## src/rtl/ctr_reload_seq.sv

```systemverilog
// ctr_reload_seq: prescaled count-enable, load strobe and reload/IRQ timing for a 4-bit-slice up-counter chain.
// Latency: LD is asserted the cycle after START; TC_IRQ is asserted the cycle after an accepted CO.
// Backpressure: none. EN low freezes the prescaler and RUN state and forces CI low, so the period stretches.
//
// Optional feature: define CTR_RELOAD_OVR_EN to add IRQ_ACK and a sticky OVR interrupt-overrun flag.
//
// Ports:
//   CK      rising-edge clock
//   RST     synchronous reset, active high
//   EN      global enable; low freezes the prescaler and RUN state and forces CI=0
//   START   single-cycle start/restart request (ignored while EN=0 and during LOAD)
//   MODE    0 = one-shot, 1 = periodic; sampled in LOAD
//   RELOAD  tick count minus 1; sampled in LOAD
//   PSC     prescale divisor minus 1; sampled in LOAD
//   CO      terminal carry-out of the chain (all ones AND CI)
//   CI      count enable / carry-in to the chain
//   LD      load strobe to the chain
//   D       load value, ~RELOAD during LOAD, otherwise 0
//   TC_IRQ  one-cycle terminal-count pulse
//   BUSY    high in LOAD and RUN
//   IRQ_ACK (optional) acknowledges a pending TC_IRQ
//   OVR     (optional) sticky; set when TC_IRQ fires while the previous one is still unacknowledged

module ctr_reload_seq #(
    parameter int WIDTH = 16,   // multiple of 4, one slice per nibble
    parameter int PSC_W = 8
) (
    input  logic             CK,
    input  logic             RST,
    input  logic             EN,
    input  logic             START,
    input  logic             MODE,
    input  logic [WIDTH-1:0] RELOAD,
    input  logic [PSC_W-1:0] PSC,
    input  logic             CO,
`ifdef CTR_RELOAD_OVR_EN
    input  logic             IRQ_ACK,
    output logic             OVR,
`endif
    output logic             CI,
    output logic             LD,
    output logic [WIDTH-1:0] D,
    output logic             TC_IRQ,
    output logic             BUSY
);

    localparam logic [1:0] S_IDLE = 2'd0;
    localparam logic [1:0] S_LOAD = 2'd1;
    localparam logic [1:0] S_RUN  = 2'd2;
    localparam logic [1:0] S_DONE = 2'd3;

    logic [1:0]       state_q, state_d;
    logic [PSC_W-1:0] p_q, p_d;
    logic [PSC_W-1:0] psc_q;
    logic             mode_q;
    logic             irq_q, irq_d;

    logic tick;
    logic co_acc;
    logic start_ok;

    // The chain holds the loaded count, so only PSC and MODE need to be kept here.
    assign tick     = (state_q == S_RUN) && EN && (p_q == psc_q);
    // CO is only meaningful while we are actually enabling the chain.
    assign co_acc   = tick && CO;
    assign start_ok = START && EN;

    always_comb begin
        state_d = state_q;
        p_d     = p_q;
        irq_d   = 1'b0;
        case (state_q)
            S_IDLE: begin
                p_d = '0;
                if (start_ok) state_d = S_LOAD;
            end
            S_LOAD: begin
                p_d     = '0;
                state_d = S_RUN;
            end
            S_RUN: begin
                if (EN) p_d = tick ? '0 : p_q + {{(PSC_W-1){1'b0}}, 1'b1};
                if (co_acc) begin
                    irq_d   = 1'b1;
                    state_d = mode_q ? S_LOAD : S_DONE;
                end
                // A restart overrides the terminal decision; the IRQ above still fires.
                if (start_ok) state_d = S_LOAD;
            end
            S_DONE: begin
                p_d     = '0;
                state_d = start_ok ? S_LOAD : S_IDLE;
            end
            default: begin
                p_d     = '0;
                state_d = S_IDLE;
            end
        endcase
    end

    always_ff @(posedge CK) begin
        if (RST) begin
            state_q <= S_IDLE;
            p_q     <= '0;
            psc_q   <= '0;
            mode_q  <= 1'b0;
            irq_q   <= 1'b0;
        end else begin
            state_q <= state_d;
            p_q     <= p_d;
            irq_q   <= irq_d;
            if (state_q == S_LOAD) begin
                psc_q  <= PSC;
                mode_q <= MODE;
            end
        end
    end

    assign LD     = (state_q == S_LOAD);
    assign CI     = tick;
    // Chain counts up to all-ones, so loading ~RELOAD gives RELOAD+1 ticks to terminal.
    assign D      = LD ? ~RELOAD : '0;
    assign TC_IRQ = irq_q;
    assign BUSY   = (state_q == S_LOAD) || (state_q == S_RUN);

`ifdef CTR_RELOAD_OVR_EN
    logic pend_q;
    logic ovr_q;

    // An ACK coinciding with a new TC_IRQ retires the old event; the new one stays pending.
    always_ff @(posedge CK) begin
        if (RST) begin
            pend_q <= 1'b0;
            ovr_q  <= 1'b0;
        end else begin
            if (irq_q)        pend_q <= 1'b1;
            else if (IRQ_ACK) pend_q <= 1'b0;
            if (irq_q && pend_q && !IRQ_ACK) ovr_q <= 1'b1;
        end
    end

    assign OVR = ovr_q;
`endif

endmodule

```

## config.mk

```make
export PLATFORM = ihp-sg13g2
export DESIGN_NAME = ctr_reload_seq
export DESIGN_NICKNAME = d
export VERILOG_FILES = /design/src/rtl/ctr_reload_seq.sv
export SDC_FILE = /design/constraint.sdc
export NUM_CORES = 1
export LEC_CHECK = 0
export BUFFER_PORTS_ARGS = -buffer_cell sg13g2_buf_2
export CORE_UTILIZATION = 30
export DETAILED_ROUTE_END_ITERATION = 16
export GPL_TIMING_DRIVEN = 1
export PLACE_DENSITY_LB_ADDON = 0.12
export SLEW_MARGIN = 20
export SYNTH_ARGS = -nofsm -noshare
export SYNTH_HDL_FRONTEND = slang
export SYNTH_SLANG_ARGS = --single-unit
```

## constraint.sdc

```tcl
create_clock -name CK -period 2.14 [get_ports CK]
set_input_delay 0 -clock CK [delete_from_list [all_inputs] [get_ports CK]]
set_output_delay 0 -clock CK [all_outputs]
set_load 0.005 [all_outputs]
```

## ihp-sg13g2_excerpts/config.mk

```make
# Some lines of ihp-sg13g2/config.mk
# The design's config.mk overrides what is set with ?=.
export DONT_USE_CELLS += \
sg13g2_lgcp_1 \
sg13g2_sighold \
sg13g2_slgcp_1 \
sg13g2_dfrbp_2
export IO_PLACER_V ?= Metal2
export IO_PLACER_H ?= Metal3
export CORE_MARGIN ?= 17.5
export PLACE_DENSITY ?= 0.65
export MIN_ROUTING_LAYER    ?= Metal2
export MAX_ROUTING_LAYER    ?= Metal5
```

## ihp-sg13g2_excerpts/tech.lef

```lef
# Some lines of ihp-sg13g2/lef/sg13g2_tech.lef
LAYER Metal1
  TYPE ROUTING ;
  DIRECTION HORIZONTAL ;
  PITCH 0.42 ;
  WIDTH 0.16 ;
END Metal1
LAYER Metal2
  TYPE ROUTING ;
  DIRECTION VERTICAL ;
  PITCH 0.48 ;
  WIDTH 0.20 ;
END Metal2
LAYER Metal3
  TYPE ROUTING ;
  DIRECTION HORIZONTAL ;
  PITCH 0.42 ;
  WIDTH 0.20 ;
END Metal3
LAYER Metal4
  TYPE ROUTING ;
  DIRECTION VERTICAL ;
  PITCH 0.48 ;
  WIDTH 0.20 ;
END Metal4
LAYER Metal5
  TYPE ROUTING ;
  DIRECTION HORIZONTAL ;
  PITCH 0.42 ;
  WIDTH 0.20 ;
END Metal5
# Some lines of ihp-sg13g2/lef/sg13g2_stdcell.lef
SITE CoreSite
  CLASS CORE ;
  SIZE 0.48 BY 3.78 ;
END CoreSite
```

## ihp-sg13g2_excerpts/setRC.tcl

```tcl
# Some lines of ihp-sg13g2/setRC.tcl
# kohm/um and pF/um, for estimates until the routed wires are extracted.
set_layer_rc -layer Metal2 -resistance 2.53519E-03 -capacitance 1.69121E-04
set_layer_rc -layer Metal3 -resistance 1.54329E-03 -capacitance 1.82832E-04
set_layer_rc -layer Metal4 -resistance 6.31424E-04 -capacitance 1.66454E-04
set_layer_rc -layer Metal5 -resistance 6.84051E-04 -capacitance 8.57431E-05
set_wire_rc -signal -resistance 2.07259E-03 -capacitance 1.73072E-04
set_wire_rc -clock -resistance 2.48603E-03 -capacitance 1.44812E-04
```

## ihp-sg13g2_excerpts/cells.lib

```liberty
/* Excerpt of the cell library that the flow read, with its values unchanged. Cells: for some kinds
   of gate, the type with the most total area after synthesis of run 1. Some cells of the worst
   setup path after synthesis of run 1 are included. Some of that path's arcs have their delay
   table, with only the index points near the path's slews and loads. Where several tables fit an
   arc's edges, the slowest sets its delay; tables that set no delay on this path are left out.
   Further tables are examples, with their first few index points only. Other cells, attributes and
   tables are omitted. */
/* ihp-sg13g2/lib/sg13g2_stdcell_typ_1p20V_25C.lib */
library (sg13g2_stdcell_typ_1p20V_25C) {
  delay_model : table_lookup;
  capacitive_load_unit (1,pf);
  leakage_power_unit : "1pW";
  time_unit : "1ns";
  voltage_unit : "1V";
  input_threshold_pct_fall : 50;
  input_threshold_pct_rise : 50;
  nom_temperature : 25;
  nom_voltage : 1.2;
  output_threshold_pct_fall : 50;
  output_threshold_pct_rise : 50;
  slew_lower_threshold_pct_fall : 20;
  slew_lower_threshold_pct_rise : 20;
  slew_upper_threshold_pct_fall : 80;
  slew_upper_threshold_pct_rise : 80;
  operating_conditions (sg13g2_stdcell_typ_1p20V_25C) {
    process : 1;
    temperature : 25;
    voltage : 1.2;
  }
  power_lut_template (POWER_7x7ds1) {
    variable_1 : input_transition_time;
    variable_2 : total_output_net_capacitance;
  }
  lu_table_template (TIMING_DELAY_7x7ds1) {
    variable_1 : input_net_transition;
    variable_2 : total_output_net_capacitance;
  }
  power_lut_template (passive_POWER_7x1ds1) {
    variable_1 : input_transition_time;
  }
  cell (sg13g2_dfrbpq_1) {
    area : 48.9888;
    cell_leakage_power : 510.516;
    pin (Q) {
      direction : "output";
      function : "IQ";
      max_capacitance : 0.3;
      timing () {
        related_pin : "CLK";
        timing_sense : non_unate;
        timing_type : rising_edge;
        cell_rise (TIMING_DELAY_7x7ds1) {
          index_1 ("0.0186, 0.0966");
          index_2 ("0.001, 0.0234");
          values ( \
            "0.156312, 0.221556", \
            "0.193883, 0.259702" \
          );
        }
      }
    }
    pin (CLK) {
      direction : "input";
      capacitance : 0.00276968;
      internal_power () {
        rise_power (passive_POWER_7x1ds1) {
          index_1 ("0.0186, 0.0966, 0.174");
          values ( \
            "0.0110468, 0.0106605, 0.0106869" \
          );
        }
      }
    }
    pin (D) {
      direction : "input";
      capacitance : 0.00141962;
    }
    pin (RESET_B) {
      direction : "input";
      capacitance : 0.00508666;
    }
    ff (IQ,IQN) {
      clear : "RESET_B'";
      clocked_on : "CLK";
      next_state : "D";
    }
  }
  cell (sg13g2_nand2_1) {
    area : 7.2576;
    cell_leakage_power : 81.2456;
    pin (Y) {
      direction : "output";
      function : "!(A*B)";
      max_capacitance : 0.3;
    }
    pin (A) {
      direction : "input";
      capacitance : 0.00288593;
    }
    pin (B) {
      direction : "input";
      capacitance : 0.00297812;
    }
  }
  cell (sg13g2_nand2b_2) {
    area : 14.5152;
    pin (Y) {
      direction : "output";
      function : "!(!A_N*B)";
      max_capacitance : 0.6;
      timing () {
        related_pin : "A_N";
        timing_sense : positive_unate;
        timing_type : combinational;
        cell_rise (TIMING_DELAY_7x7ds1) {
          index_1 ("0.0186, 0.0966, 0.174");
          index_2 ("0.001, 0.0468");
          values ( \
            "0.0679004, 0.13623", \
            "0.107314, 0.176272", \
            "0.133942, 0.204032" \
          );
        }
      }
    }
    pin (A_N) {
      direction : "input";
      capacitance : 0.00219968;
    }
    pin (B) {
      direction : "input";
      capacitance : 0.00561566;
    }
  }
  cell (sg13g2_nor2_1) {
    area : 7.2576;
    cell_leakage_power : 82.9235;
    pin (Y) {
      direction : "output";
      function : "!(A+B)";
      max_capacitance : 0.3;
    }
    pin (A) {
      direction : "input";
      capacitance : 0.00304068;
    }
    pin (B) {
      direction : "input";
      capacitance : 0.00291906;
    }
  }
  cell (sg13g2_nor4_2) {
    area : 21.7728;
    pin (Y) {
      direction : "output";
      function : "!(A+B+C+D)";
      max_capacitance : 0.6;
      timing () {
        related_pin : "A";
        timing_sense : negative_unate;
        timing_type : combinational;
        cell_rise (TIMING_DELAY_7x7ds1) {
          index_1 ("0.0186, 0.0966, 0.174");
          index_2 ("0.001, 0.0468");
          values ( \
            "0.111204, 0.386114", \
            "0.13666, 0.41212", \
            "0.153314, 0.431654" \
          );
        }
      }
    }
    pin (A) {
      direction : "input";
      capacitance : 0.00575888;
    }
    pin (B) {
      direction : "input";
      capacitance : 0.00571716;
    }
    pin (C) {
      direction : "input";
      capacitance : 0.00567206;
    }
    pin (D) {
      direction : "input";
      capacitance : 0.00553397;
    }
  }
  cell (sg13g2_o21ai_1) {
    area : 9.072;
    pin (Y) {
      direction : "output";
      function : "!((A1+A2)*B1)";
      max_capacitance : 0.3;
      timing () {
        related_pin : "A1";
        timing_sense : negative_unate;
        timing_type : combinational;
        cell_fall (TIMING_DELAY_7x7ds1) {
          index_1 ("0.0186, 0.0966");
          index_2 ("0.001, 0.0234, 0.039");
          values ( \
            "0.0463427, 0.141384, 0.206096", \
            "0.0732122, 0.176555, 0.241735" \
          );
        }
      }
    }
    pin (A1) {
      direction : "input";
      capacitance : 0.00337155;
    }
    pin (A2) {
      direction : "input";
      capacitance : 0.0033406;
    }
    pin (B1) {
      direction : "input";
      capacitance : 0.00320963;
    }
  }
  cell (sg13g2_xnor2_1) {
    area : 14.5152;
    cell_leakage_power : 194.767;
    pin (Y) {
      direction : "output";
      function : "!(A^B)";
      max_capacitance : 0.3;
      timing () {
        related_pin : "A";
        timing_sense : positive_unate;
        timing_type : combinational;
        when : "B";
        cell_rise (TIMING_DELAY_7x7ds1) {
          index_1 ("0.0186, 0.0966");
          index_2 ("0.001, 0.0234");
          values ( \
            "0.0729248, 0.140903", \
            "0.10391, 0.172873" \
          );
        }
      }
      internal_power () {
        related_pin : "B";
        rise_power (POWER_7x7ds1) {
          index_1 ("0.0186, 0.0966, 0.174");
          index_2 ("0.001, 0.0234, 0.039");
          values ( \
            "0.00795466, 0.0079216, 0.00774113", \
            "0.00761747, 0.00777512, 0.00773681", \
            "0.00762305, 0.00778906, 0.00773407" \
          );
        }
      }
    }
    pin (A) {
      direction : "input";
      capacitance : 0.00562179;
    }
    pin (B) {
      direction : "input";
      capacitance : 0.00508831;
    }
  }
}
```

Word level (Yosys, flattened, before mapping)
Cells that the tools add are included.
{"block": "word_totals", "regBits": 20, "elab_cells": 35}
{"block": "op_classes", "add_sub_neg": 1, "n_eq_ne": 7, "muxes": 11, "bitwise": 2, "n_reduce_logical": 9}
{"operator": "16-bit 2-to-1 mux", "count": 1}
{"operator": "8-bit 2-to-1 mux", "count": 2}
{"operator": "16-bit NOT", "count": 1}
{"operator": "8-bit one-hot mux with 2 select lines", "count": 1}
{"operator": "8-bit by 1-bit adder with 8-bit output (second input constant)", "count": 1}
{"operator": "8-bit == test", "count": 1}
{"operator": "2-bit 2-to-1 mux", "count": 4}
{"operator": "2-bit one-hot mux with 4 select lines", "count": 1}
{"operator": "2-bit == test (second input constant)", "count": 2}
{"operator": "1-bit logical AND", "count": 4}
{"operator": "2-bit != test (second input constant)", "count": 2}
{"operator": "3-bit != test (second input constant)", "count": 1}
{"operator": "3-bit OR reduction", "count": 1}
{"operator": "2-bit by 1-bit == test with 1-bit output (second input constant)", "count": 1}
{"operator": "2-bit logical NOT", "count": 1}
{"operator": "1-bit 2-to-1 mux", "count": 2}
{"operator": "2-bit AND reduction", "count": 1}
{"operator": "2-bit OR reduction", "count": 1}
{"operator": "1-bit logical OR", "count": 1}
{"operator": "1-bit NOT", "count": 1}

Depth between registers and ports, before layout
Gate-level depths: netlist of run 1.
{"block": "depth", "ltp_word": 7, "ltp_mapped": 5}

Worst setup path before layout of run 1
Ideal clock, no wire load.
{"block": "synth_timing", "path_type": "register -> register", "start": "register p_q[0]", "end": "register p_q[0]", "arrival_ps": 824, "path_slack_ps": 1193, "stages_incl_launch_ff": 6, "synth_period_minus_slack_ps": 947, "cell_sequence": "dfrbpq_1 > xnor2_1 > nand3_1 > nor4_2 > nand2b_2 > o21ai_1"}
{"block": "synth_between", "elab_chain_len": 5}
{"element": "from (decl)", "line": "53", "rtl": "logic [PSC_W-1:0] p_q, p_d;"}
{"element": "from (signal assigned)", "line": "110", "rtl": "p_q <= p_d;"}
{"element": "8-bit == test", "line": "63", "rtl": "assign tick = (state_q == S_RUN) && EN && (p_q == psc_q);"}
{"element": "1-bit logical AND", "line": "63"}
{"element": "via CI", "line": "40", "rtl": "output logic CI,"}
{"element": "8-bit 2-to-1 mux (2 in a row)", "line": "82", "rtl": "if (EN) p_d = tick ? '0 : p_q + {{(PSC_W-1){1'b0}}, 1'b1};"}
{"element": "8-bit one-hot mux with 2 select lines", "line": "72", "rtl": "case (state_q)"}
The timed path passes the listed nets, and every way through them passes these cells. The select of a mux whose other input is x is not followed.
A chain may end at the register's enable or synchronous reset.

Worst setup path after layout of run 1
{"block": "layout_timing", "start": "register state_q[1]", "end": "output D[1]"}
{"block": "layout_between", "elab_chain_len": 2}
{"element": "from (decl)", "line": "52", "rtl": "logic [1:0] state_q, state_d;"}
{"element": "from (signal assigned)", "line": "109", "rtl": "state_q <= state_d;"}
{"element": "2-bit by 1-bit == test with 1-bit output", "line": "119", "rtl": "assign LD = (state_q == S_LOAD);"}
{"element": "16-bit 2-to-1 mux", "line": "122", "rtl": "assign D = LD ? ~RELOAD : '0;"}
{"element": "to (decl)", "line": "42", "rtl": "output logic [WIDTH-1:0] D,"}
No other way between the ends.

Use of the excerpt's cells after synthesis of run 1
{"lib_cell": "dfrbpq_1", "count": 20, "total_area_um2": 979.8}
{"lib_cell": "xnor2_1", "count": 13, "total_area_um2": 188.7}
{"lib_cell": "nand2_1", "count": 25, "total_area_um2": 181.4}
{"lib_cell": "nor2_1", "count": 25, "total_area_um2": 181.4}
{"lib_cell": "nor4_2", "count": 1, "total_area_um2": 21.8}
{"lib_cell": "o21ai_1", "count": 2, "total_area_um2": 18.1}
{"lib_cell": "nand2b_2", "count": 1, "total_area_um2": 14.5}
{"lib_cell": "types not in the excerpt (17)", "count": 47, "total_area_um2": 433.6}
{"lib_cell": "total", "count": 134, "total_area_um2": 2019.4}

Slew, load and delay along the worst setup path after synthesis of run 1
Ideal clock, no wire load.
{"block": "synth_path_start", "path_type": "register -> register", "launch_clk_at_ns": 0.0000}
{"lib_cell": "dfrbpq_1", "arc": "CLK->Q", "edges": "rise->rise", "input_transition_ns": 0.0000, "fanout": 5, "load_pF": 0.0167, "cell_delay_ns": 0.1929}
{"lib_cell": "xnor2_1", "arc": "A->Y", "edges": "rise->rise", "input_transition_ns": 0.0774, "fanout": 2, "load_pF": 0.0062, "cell_delay_ns": 0.1122}
{"lib_cell": "nand3_1", "arc": "C->Y", "edges": "rise->fall", "input_transition_ns": 0.0852, "fanout": 1, "load_pF": 0.0058, "cell_delay_ns": 0.1093}
{"lib_cell": "nor4_2", "arc": "A->Y", "edges": "fall->rise", "input_transition_ns": 0.0821, "fanout": 3, "load_pF": 0.0103, "cell_delay_ns": 0.1880}
{"lib_cell": "nand2b_2", "arc": "A_N->Y", "edges": "rise->rise", "input_transition_ns": 0.1518, "fanout": 7, "load_pF": 0.0215, "cell_delay_ns": 0.1576}
{"lib_cell": "o21ai_1", "arc": "A1->Y", "edges": "rise->fall", "input_transition_ns": 0.0643, "fanout": 1, "load_pF": 0.0014, "cell_delay_ns": 0.0640}
{"block": "synth_path_end", "arrival_ns": 0.8241, "required_time_ns": 2.0172, "path_slack_ns": 1.1931}

==> results, run 1 <==
- The area occupied by multi-input gates is 973 sq um.
- In this run the remaining antenna-violating nets after routing total 0.
- The number of global-route vias before repair is 1150.
- The analysis attributes to cell leakage a power of 231 nW.
- The total number of vias is 1077.
- Summed over all nets, the switching power comes to 0.000119 W.
- Of the total power, the share spent switching nets is 0.157.
- Pin placement for this block handled 50 I/O pins.
- The clock tree from TritonCTS is built.
- The number of port buffers is 49.
- The end point of the critical path is D[1].
- Counting flops and latches in the post-synthesis netlist gives 20.
- The number of standard-cell rows in the floorplan is 21.
- Among the stages of the critical path, the cell type that occurs most often is sg13g2_buf_1.
- The worst path needs 1.16 ns of the cycle, external delays included.
- After detailed routing, the average wire length per cell comes to 21.2 um.
- The well tap count is 0.
- The largest single stage delay on the critical path is 0.20 ns.
- Setup slack on the critical path of the routed design comes to 0.977 ns.
- The initial utilization of the core area, before any placement, comes to 0.312.
- The endpoint identified for the worst register-to-register timing path is psc_q[7]$_SDFFE_PP0P_.
- The slew at the pin with the worst max-slew slack is 0.258 ns.
- The final weighted congestion in routability-driven placement is 0.586.
- On the critical path, the stage with the largest delay is an instance of sg13g2_buf_1.
- The share of total power dissipated in combinational logic is 0.099.
- The depth of the most critical reg-to-reg path is 6.
- The worst setup path is of the flip-flop to primary output kind.
- Of the post-synthesis cell area, the dominant cell type holds 0.485.
- The placed wire-length estimate is 3.75 mm.
- The largest net degree at the start of global routing is 9.
- Leaving out fill and tap cells, the most frequent cell in the layout is sg13g2_buf_2.
- The final layout contains routed wiring with a total length of 4.68 mm.
- The sequential cells in the finished layout cover a total of 980 sq um.
- The initial antenna violation count came to 0.
- The clock network power share is 0.221.
- Measured along the y axis, the die boundary spans 117 um.
- The cell taking the most area after synthesis is sg13g2_dfrbpq_1.
- The mapped netlist covers 2020 sq um.
- IR analysis of the VDD net gives a maximum drop of 1620 uV.
- The sum of negative setup slack is 0 ns.
- For this block, the initial DRC count from the detailed router was 73.
- The sequential share of power is 0.680.
- The final setup violation count is 0.
- After clock tree synthesis, the clock-pin slew on the worst setup and hold paths is 0.04 ns.
- The worst path required time is 2.14 ns.
- The number of max-fanout violations in the final report was 0.
- The pre-antenna-repair detailed-routing pass consisted of 4 iterations.
- For this run, the number of Yosys warnings is 1.
- The area overhead of the layout relative to synthesis is 42.8%.
- The number of max-slew violations in the final report is 0.
- Leaving out fill and tap cells, the most frequent cells in the layout are sg13g2_buf_2 (49), sg13g2_nand2_1 (25), sg13g2_nor2_1 (25).
- The critical path starts at state_q[1]$_SDFFE_PP0P_.
- The number of maximum-capacitance violations is 0.
- The maximum number of buffers from clock root to sink is 2.
- In this run the critical register-to-register path is launched from state_q[1]$_SDFFE_PP0P_.
- For this design the ratio of total power to cell area is 264 nW/um^2.
- The worst setup path is launched from a flip-flop.
- At the later pin of the worst-skew pair, clock insertion delay measures 0.19 ns.
- The leftover overflow at the end of global routing is 0.
- The clock buffer count from CTS is 5.
- The headroom to the max-slew limit is 0.897.
- The total number of clock tree sinks is 20.
- Of the cells placed in the final design, the portion with a size suffix greater than 1 is 0.253.
- The type of destination of the critical path is a primary output.
- For this run, the total global-route usage over all layers was measured as 0.0496.
- The H-tree generated during clock tree synthesis spans 2 levels.
- The die covers 13700 sq um.
- The flow ran to the end, and the final reports show no timing, DRC or antenna violations.
- The number of buffers inserted to repair setup after CTS is 0.
- Setup repair after global routing left no endpoint under its margin.
- The internal power is 0.000642 W.
- A synthesized cell averages 15.1 sq um.
- The number of hold-slack violations in the final timing report is 0.
- The post-synthesis instance total is 134.
- The data arrival at the endpoint of the critical path is 1.16 ns.
- The count of cell types in the netlist is 24.
- The root buffer cell chosen for the clock tree is sg13g2_buf_4.
- The share of the yosys chip area belonging to registers is 0.485.
- The setup check on the worst reg-to-reg path leaves a slack of 1.03 ns.
- The total of fill cells in the finished design is 437.
- The number of antenna diodes in the final layout is 0.
- Ranked by total cell area, the synthesized netlist is headed by sg13g2_dfrbpq_1 (49%), sg13g2_xnor2_1 (9.3%), sg13g2_nand2_1 (9.0%).
- The die width is 117 um.
- Dividing the final minimum period by the clock period gives 0.543.
- The average via count per standard cell is 4.87.
- The final routed DRC violation total is 0.
- The largest clock skew in the final design is 0.00209 ns.
- The signal on the critical path passes through nand2b_1 > buf_1 > buf_1 > buf_1 > nor2_1 > buf_2.
- OpenSTA, run right after detailed placement, puts the worst setup slack at 1.03 ns.
- The class of the tightest hold or removal check is primary input to flip-flop.
- The global-route wire length before repair is 7.41 mm.
- The core area is 6480 sq um.
- The net count of the finished layout is 253.
- Based on the critical path, the design can be clocked at up to 860 MHz.
- Of all nets on the critical path, the largest fanout is 8.
- In the synthesized netlist the dominant register cell turns out to be sg13g2_dfrbpq_1.
==> worst max-delay path: cells and delay by family (launching register included) <==
| kind | cells | cell delay [ns] |
|---|---|---|
| simple gates | 2 | 0.15 |
| flops | 1 | 0.19 |
| buf+inv | 4 | 0.64 |
==> cell usage after synthesis, types with 2 or more instances <==
library cell and number:
sg13g2_dfrbpq_1 20, sg13g2_a21oi_1 12, sg13g2_nor3_1 3, sg13g2_inv_1 4
sg13g2_buf_1 4, sg13g2_nand2b_1 4, sg13g2_a21o_1 2, sg13g2_xnor2_1 13
sg13g2_nand4_1 2, sg13g2_o21ai_1 2, sg13g2_nand2_1 25, sg13g2_nor2_1 25
sg13g2_nand3_1 6, sg13g2_nor2b_1 2
==> flip-flops by register name (all words and copies together) (netlist names) <==
signal / cells
psc_q: 8
p_q: 8
state_q: 2
mode_q: 1
TC_IRQ: 1
==> power by group through the flow <==
stage / registers, W / logic [W] / clock network, W
global route: 0.000518 / 0.0000834 / 0.000190
global placement: 0.000524 / 0.0000607 / 0
floorplan: 0.000523 / 0.0000290 / 0
detailed placement: 0.000524 / 0.0000619 / 0
CTS: 0.000518 / 0.0000748 / 0.000177
finish: 0.000518 / 0.0000751 / 0.000169
==> worst min-delay path by stage <==
stage	start	to	slack [ns]	depth (start not counted)
3_5_place_dp	RELOAD[0]	D[0]	0.15	3
2_1_floorplan	RELOAD[0]	D[0]	0.03	1
4_1_cts	EN	p_q[0]$_SDFFE_PP0P_	0.02	3
3_3_place_gp	RELOAD[3]	D[3]	0.15	3
5_1_grt	EN	p_q[0]$_SDFFE_PP0P_	0.03	3
6_report	EN	p_q[0]$_SDFFE_PP0P_	0.03	3
==> repair_timing <==
| action | CTS | global route |
|---|---|---|
| hold buffers | 12 | 0 |
| endpoints found under the hold margin | 11 | 0 |
| resized for setup | 0 | 0 |
==> logic make-up (layout without fill, tap and decap cells) <==
| kind of cell | count (synthesis) | after routing | share of synthesized area |
|---|---|---|---|
| AND/OR/NAND/NOR | 74 | 74 | 0.305 |
| flip-flops | 20 | 20 | 0.485 |
| AO/OA/AOI/OAI | 16 | 16 | 0.0755 |
| XOR/XNOR | 14 | 14 | 0.101 |
| buffers and inverters | 9 | 77 | 0.0296 |
| other | 1 | 20 | 0.00359 |
==> final cells by class <==
cell class,count,share of cell area
inverter,4,0.00755
tie,20,0.0503
clock buffer,5,0.0252
timing repair buffer,68,0.240
sequential,20,0.340
multi-input combinational,104,0.337
==> per-layer routing <==
metal	vias up	GRT usage	wire (um)
Metal1	607	-	-
Metal3	16	0.0756	1930
Metal5	-	0	0
Metal4	0	0	62
Metal2	454	0.130	2680
==> per-stage QoR <==
| step | cell area [sq um] | utilization | std cells | hold WS, ns | total power [W] |
|---|---|---|---|---|---|
| final | 2880 | 0.445 | 221 | 0.0337 | 0.000762 |
| after floorplan | 2160 | - | 153 | 0.0272 | 0.000552 |
| after detailed placement | 2610 | 0.404 | 204 | 0.153 | 0.000586 |
| after CTS | 2880 | 0.445 | 221 | 0.0211 | 0.000769 |
| after global routing | 2880 | 0.445 | 221 | 0.0299 | 0.000791 |
| after global placement | 2610 | 0.404 | 204 | 0.154 | 0.000585 |
(Power assumes the default switching activity.)
==> run 2, diff against run 1 <==
==> constraint.sdc (replaced) <==
create_clock -name CK -period 1.2 [get_ports CK]
set_input_delay 0 -clock CK [delete_from_list [all_inputs] [get_ports CK]]
set_output_delay 0 -clock CK [all_outputs]
set_load 0.005 [all_outputs]
==> results, run 2 (synthesis gave the netlist of run 1 again) <==
- The well tap count is 0 (unchanged).
- The final weighted congestion in routability-driven placement is 0.592 (+1.1%).
- The static power due to leakage is 234 nW (+1.5%).
- The worst vdd rail ir drop is 6440 uV (+300%).
- Traced cell by cell, the critical path runs through nor2b_2 > buf_2 > nand3_1 > nor4_2 > nand2b_2 > o21ai_1.
- The number of port buffers is 49 (unchanged).
- The slew at the pin with the worst max-slew slack is 0.202 ns (-0.0566 ns).
- The number of global-route vias before repair came to 1184 (+3.0%).
- The Metal4 usage in global routing is 0 (unchanged).
- The number of buffer and inverter stages on the critical path was 1 (-3).
- The average via count per standard cell was 4.83 (-0.94%).
- The headroom to the max-slew limit is 0.919 (+0.0226).
- The layer with the highest usage is Metal2.
- Leaving out fill and tap cells, the most frequent cell in the layout is sg13g2_buf_2.
- The largest clock skew in the final design is 0.00436 ns (+0.00227 ns).
- The worst path required time is 1.28 ns (-0.86 ns).
- The shortest clock period the worst path allows after layout is 1.11 ns.
- In the layout the commonest cells are sg13g2_buf_2 (51), sg13g2_nand2_1 (25), sg13g2_nor2_1 (25).
- The number of maximum-capacitance violations is 0 (unchanged).
- The clock network power share came to 0.223 (+0.002).
- The count of H-tree levels built during CTS is 2 (unchanged).
- The power per unit of standard cell area is 465 nW/um^2 (+76%).
- The data arrival at the endpoint of the critical path came to 1.18 ns (+0.02 ns).
- The total number of vias is 1091 (+1.3%).
- The fraction of Metal2 tracks used by global routing is 0.129 (-0.00104).
- The largest registers in the layout are p_q (8), psc_q (8), state_q (2).
- The clock tree from TritonCTS is built.
- The first-pass iteration count of the detailed router came to 4 (unchanged).
- The effective utilization at floorplan was 0.312 (unchanged).
- The area overhead of the layout relative to synthesis is 45.5%.
- The number of max-fanout violations in the final report was 0 (unchanged).
- The final routed DRC violation total was 0 (unchanged).
- The longest individual stage delay on the worst path was 0.23 ns (+0.03 ns).
- The die area is 13700 sq um (unchanged).
- Clock tree synthesis selected as its root buffer the cell sg13g2_buf_4.
- The startpoint kind of the worst setup timing path is a flip-flop.
- The minimum hold slack was 0.0238 ns (-0.00987 ns).
- The worst setup path is captured at a flip-flop.
- The total number of clock tree sinks is 20 (unchanged).
- The total of fill cells in the finished design was 409 (-6.4%).
- The net switching component of the power was 0.000219 W (+83%).
- The tightest min-delay check is of the primary input to flip-flop type.
- The largest net degree at the start of global routing was 9 (unchanged).
- The number of hold-slack violations in the final timing report was 0 (unchanged).
- The global-route wire length before repair is 7.54 mm (+1.8%).
- The worst-path maximum fanout is 7 (-1).
- The switching part of the total is 0.160 (+0.00339).
- The die width is 117 um (unchanged).
- The clock latency on the worst-skew pair is 0.19 ns (about the same).
- The maximum number of buffers from clock root to sink is 2 (unchanged).
- The number of instances in the placed design is 208 (+2.0%).
- The number of max-slew violations in the final report was 0 (unchanged).
- The initial antenna violation count is 0 (unchanged).
- The number of antenna cells inserted is 0 (unchanged).
- The core area was 6480 sq um (unchanged).
- The final setup violation count is 0 (unchanged).
- The leftover overflow at the end of global routing is 0 (unchanged).
- The critical path is of the flip-flop to flip-flop type.
- The share of cells above drive strength 1 is 0.274 (+0.0209).
- The average wire per standard cell was 20.9 um (-1.4%).
- Static timing analysis puts the maximum clock frequency at 904 MHz.
- The placed wire-length estimate is 3.80 mm (+1.5%).
- The number of cells in the finished layout apart from fillers is 226 (+2.3%).
- The clock transition at the register clock pins on the worst setup and hold paths after CTS is 0.04 ns (about the same).
- Setup repair after global routing could not meet its margin everywhere.
- The logic gate share of total power is 0.100 (about the same).
- In the finished design, the share of the clock period the worst path needs comes to 0.922.
- The chip height was 117 um (unchanged).
- The Metal3 demand-to-capacity share in global routing came to 0.0788 (+0.00311).
- The number of routed nets with antenna violations is 0 (unchanged).
- The total chip power is 0.00137 W (+79%).
- The total track usage is 0.0502 (+0.000671).
- The gate family responsible for the most delay along the worst path is simple AND/OR/NAND/NOR gates.
- The clock buffer count from CTS is 5 (unchanged).
- The flow ran to the end, and the final reports show no timing, DRC or antenna violations.
- The net count of the finished layout came to 258 (+2.0%).
- The number of standard-cell rows in the floorplan is 21 (unchanged).
- The violation count after the first detailed-route iteration was 49 (-33%).
- The library cell contributing the largest single delay on the critical path is sg13g2_nor4_2.
- The wire length reported by the detailed router is 4.72 mm (+0.88%).
- The I/O pin count is 50 (unchanged).
- The sequential share of power is 0.676 (-0.004).
- The internal power is 0.00115 W (+79%).
==> run 2: worst reg2reg max path, delay by kind of cell, from the launching register on <==
| family | cells | stage delay [ns] |
|---|---|---|
| buffers and inverters | 1 | 0.09 |
| and+or+nand+nor | 4 | 0.64 |
| AOI/OAI and AO/OA | 1 | 0.07 |
| DFF | 1 | 0.20 |
==> run 2: path summary, 6_finish.rpt <==
check,to,startpoint,depth (start not counted),slack (ns)
setup / recovery,p_q[0]$_SDFFE_PP0P_,state_q[1]$_SDFFE_PP0P_,6,0.09
hold reg to reg,psc_q[2]$_SDFFE_PP0P_,psc_q[2]$_SDFFE_PP0P_,2,0.31
hold / removal,p_q[0]$_SDFFE_PP0P_,EN,3,0.02
setup reg to reg,p_q[0]$_SDFFE_PP0P_,state_q[1]$_SDFFE_PP0P_,6,0.09
==> run 2: per-layer routing <==
layer,wire [um],up-vias
Metal1,-,615
Metal5,0,-
Metal4,66,0
Metal2,2600,466
Metal3,2050,10
==> run 2: power groups by stage <==
stage	registers [W]	logic, W	clock network, W
2_1_floorplan	0.000933	0.0000516	0
3_3_place_gp	0.000935	0.000110	0
3_5_place_dp	0.000935	0.000112	0
4_1_cts	0.000923	0.000135	0.000317
5_1_grt	0.000924	0.000151	0.000341
6_report	0.000924	0.000137	0.000305
==> run 2: repair_timing <==
action | in CTS | in global routing
endpoints found under the setup margin | 0 | 9
gates resized for setup | 0 | 5
setup buffers | 0 | 1
hold buffers | 12 | 0
hold endpoints to repair | 11 | 0
==> run 2: final cells by class <==
cell class | count | area (sq um) | area share
timing repair buffer | 73 | 731 | 0.249
sequential | 20 | 982 | 0.334
multi-input combinational | 104 | 983 | 0.335
inverter | 4 | 23.6 | 0.00803
tie | 20 | 145 | 0.0494
clock buffer | 5 | 72.6 | 0.0247
==> run 2: stage by stage <==
stage | setup slack, ns | area, sq um | utilization | setup TNS, ns
3_5_place_dp | 0.0746 | 2640 | 0.408 | 0
6_report | 0.0935 | 2940 | 0.454 | 0
4_1_cts | 0.0631 | 2910 | 0.450 | 0
2_1_floorplan | 0.253 | 2160 | - | 0
5_1_grt | -0.00206 | 2940 | 0.454 | -0.00206
3_3_place_gp | 0.110 | 2640 | 0.408 | 0
==> run 3, diff against run 2 <==
--- a/config.mk
+++ b/config.mk
@@ -10,6 +10,7 @@
 export DETAILED_ROUTE_END_ITERATION = 16
 export GPL_TIMING_DRIVEN = 1
 export PLACE_DENSITY_LB_ADDON = 0.12
+export SETUP_SLACK_MARGIN = 0.5
 export SLEW_MARGIN = 20
 export SYNTH_ARGS = -nofsm -noshare
 export SYNTH_HDL_FRONTEND = slang
==> results, run 3 (synthesis gave the netlist of run 1 again) <==
- The flow ran to the end, and the final reports show no timing, DRC or antenna violations.
- The shortest clock period the worst path allows after layout came to 1.08 ns (-0.0278 ns).
- The data arrival at the endpoint of the critical path is 1.15 ns (-0.03 ns).
- The wire length reported by the detailed router was 5.47 mm (+16%).
- The number of max-slew violations in the final report is 0 (unchanged).
- The final routed DRC violation total is 0 (unchanged).
- The clock tree from TritonCTS is built.
- The clock transition at the register clock pins on the worst setup and hold paths after CTS is 0.05 ns (about the same).
- The depth of the most critical reg-to-reg path is 5 (-1).
- The die area is 13700 sq um (unchanged).
- Setup repair after global routing could not meet its margin everywhere.
- The number of global-route vias before repair is 1304 (+10%).
- The average via count per standard cell was 4.83 (+0.14%).
- The startpoint identified for the worst hold timing path is RST.
- The die width was 117 um (unchanged).
- The effective utilization at floorplan was 0.312 (unchanged).
- The worst vdd rail ir drop came to 3770 uV (-41%).
- The number of standard-cell rows in the floorplan is 21 (unchanged).
- The library cell used most frequently in the layout, excluding fill and tap cells, is sg13g2_buf_2.
- The total length of routed Metal4 wires is 178 um (+170%).
- The power per unit of standard cell area is 417 nW/um^2 (-10%).
- The sum of negative setup slack is 0 ns (unchanged).
- The startpoint kind of the worst setup timing path is a flip-flop.
- The final weighted congestion in routability-driven placement is 0.598 (+0.89%).
- The final setup violation count is 0 (unchanged).
- The reg-to-reg critical path startpoint is p_q[0]$_SDFFE_PP0P_.
- Leaving out fill and tap cells, the most frequent cells in the layout are sg13g2_buf_2 (52), sg13g2_buf_1 (26), sg13g2_tiehi (20).
- The slew at the pin with the worst max-slew slack is 0.202 ns (+0.000180 ns).
- The total number of clock tree sinks is 20 (unchanged).
- The share of cells above drive strength 1 came to 0.462 (+0.188).
- The root cell of the clock tree is sg13g2_buf_4.
- The core area is 6480 sq um (unchanged).
- The type of destination of the critical path is a flip-flop.
- The number of routed nets with antenna violations came to 0 (unchanged).
- The static power due to leakage is 210 nW (-10%).
- The violation count after the first detailed-route iteration is 123 (+150%).
- The worst setup path is of the flip-flop to flip-flop kind.
- The initial antenna violation count is 0 (unchanged).
- The highest layer touched by signal routing is Metal4.
- In this run the critical register-to-register path is captured at p_q[0]$_SDFFE_PP0P_.
- The number of max-fanout violations in the final report is 0 (unchanged).
- The maximum number of buffers from clock root to sink is 2 (unchanged).
- The count of H-tree levels built during CTS is 2 (unchanged).
- The global-route wire length before repair is 8.41 mm (+12%).
- The first-pass iteration count of the detailed router is 4 (unchanged).
- The total track usage was 0.0559 (+0.00566).
- The chip height was 117 um (unchanged).
- The clock latency on the worst-skew pair is 0.19 ns (about the same).
- The number of port buffers is 49 (unchanged).
- The total of fill cells in the finished design is 372 (-9.0%).
- The number of hold-slack violations in the final timing report came to 0 (unchanged).
- The worst-path maximum fanout was 7 (unchanged).
- The register-to-register path setup slack is 0.12 ns (+0.03 ns).
- The number of maximum-capacitance violations is 0 (unchanged).
- The final cell utilization of the core was 0.546 (+0.0930).
- The average wire per standard cell is 21.6 um (+3.6%).
- The total number of vias is 1223 (+12%).
- The worst path required time is 1.28 ns (about the same).
- The I/O pin count was 50 (unchanged).
- The headroom to the max-slew limit is 0.919 (about the same).
- The largest net degree at the start of global routing is 9 (unchanged).
- The highest achievable clock rate came to 927 MHz (+2.6%).
- The net count of the finished layout is 282 (+9.3%).
- The share of the clock period used by the worst path after layout is 0.899 (-0.0232).
- The largest clock skew in the final design was 0.00591 ns (+0.00155 ns).
- The endpoint with the worst hold slack is state_q[1]$_SDFFE_PP0P_.
- In the final layout, the registers with the most flip-flops are p_q (8), psc_q (8), state_q (2).
- The number of antenna cells inserted came to 0 (unchanged).
- The leftover overflow at the end of global routing is 0 (unchanged).
- The cell depth of the worst hold path is 3 (unchanged).
- The clock buffer count from CTS was 5 (unchanged).
- The class of the tightest hold or removal check is primary input to flip-flop.
- The detailed-routing wirelength on Metal2 is 3.14 mm (+21%).
- The placed wire-length estimate is 3.75 mm (-1.5%).
- The well tap count is 0 (unchanged).
- The total length of routed Metal3 wires is 2.15 mm (+5.1%).
- The area overhead of the layout relative to synthesis is 75.3%.
[run 3: changes by cell type in the layout (fill, tap and decap cells not counted), moves of 10 or more]
| cell | delta |
|---|---|
| sg13g2_nand2_1 | -10 |
| sg13g2_nor2_1 | -15 |
| sg13g2_nor2_2 | +15 |
| sg13g2_nand2_2 | +10 |
| sg13g2_dfrbpq_2 | +13 |
| sg13g2_dfrbpq_1 | -13 |
| sg13g2_buf_1 | +16 |
[run 3: power by group]
group          internal (W)  switching (W)
clock network      0.000181       0.000159
registers          0.000921     0.00000572
logic              0.000122      0.0000852
total               0.00122       0.000250
[run 3: stage by stage]
step | setup slack [ns] | std cells | hold WS (ns) | area (sq um) | total power [W]
floorplan | 0.296 | 153 | 0.0272 | 2180 | 0.000987
global placement | 0.178 | 205 | 0.153 | 2650 | 0.00105
finish | 0.121 | 253 | 0.0405 | 3540 | 0.00148
global route | 0.0436 | 253 | 0.0417 | 3540 | 0.00154
detailed placement | 0.161 | 205 | 0.155 | 2650 | 0.00105
CTS | 0.196 | 242 | 0.0327 | 3430 | 0.00147
[run 3: what timing repair did]
item | CTS | global route
endpoints found under the setup margin | 39 | 39
pin swaps | 28 | 14
resized for setup | 58 | 11
hold endpoints to repair | 11 | 0
setup buffers | 17 | 11
hold buffers | 12 | 0
[run 3: metal layers]
metal | GRT usage | vias up
Metal5 | 0 | -
Metal4 | 0.00209 | 0
Metal3 | 0.0811 | 38
Metal2 | 0.150 | 517
Metal1 | - | 668
[run 3: worst max-delay path by stage]
stage,start,end,slack (ns),cells past startpoint
floorplan,state_q[1]$_SDFFE_PP0P_,p_q[0]$_SDFFE_PP0P_,0.30,5
CTS,psc_q[3]$_SDFFE_PP0P_,p_q[0]$_SDFFE_PP0P_,0.20,5
global placement,state_q[0]$_SDFFE_PP0P_,p_q[3]$_SDFFE_PP0P_,0.18,5
detailed placement,state_q[0]$_SDFFE_PP0P_,p_q[3]$_SDFFE_PP0P_,0.16,5
global route,p_q[0]$_SDFFE_PP0P_,p_q[0]$_SDFFE_PP0P_,0.04,5
finish,p_q[0]$_SDFFE_PP0P_,p_q[0]$_SDFFE_PP0P_,0.12,5
[run 3: worst max-delay path, stage by stage (launching register included)]
cell and delay [ns]:
sg13g2_dfrbpq_2 0.20, sg13g2_xnor2_1 0.14, sg13g2_nand3_1 0.15, sg13g2_nor4_2 0.19
sg13g2_nand2b_2 0.20, sg13g2_o21ai_1 0.08
[run 3: final cells by class]
class	count	area, sq um	area share
clock buffer	8	94.3	0.0267
inverter	4	27.2	0.00769
multi-input combinational	104	1110	0.314
sequential	20	1010	0.284
tie	20	145	0.0410
timing repair buffer	97	1160	0.327
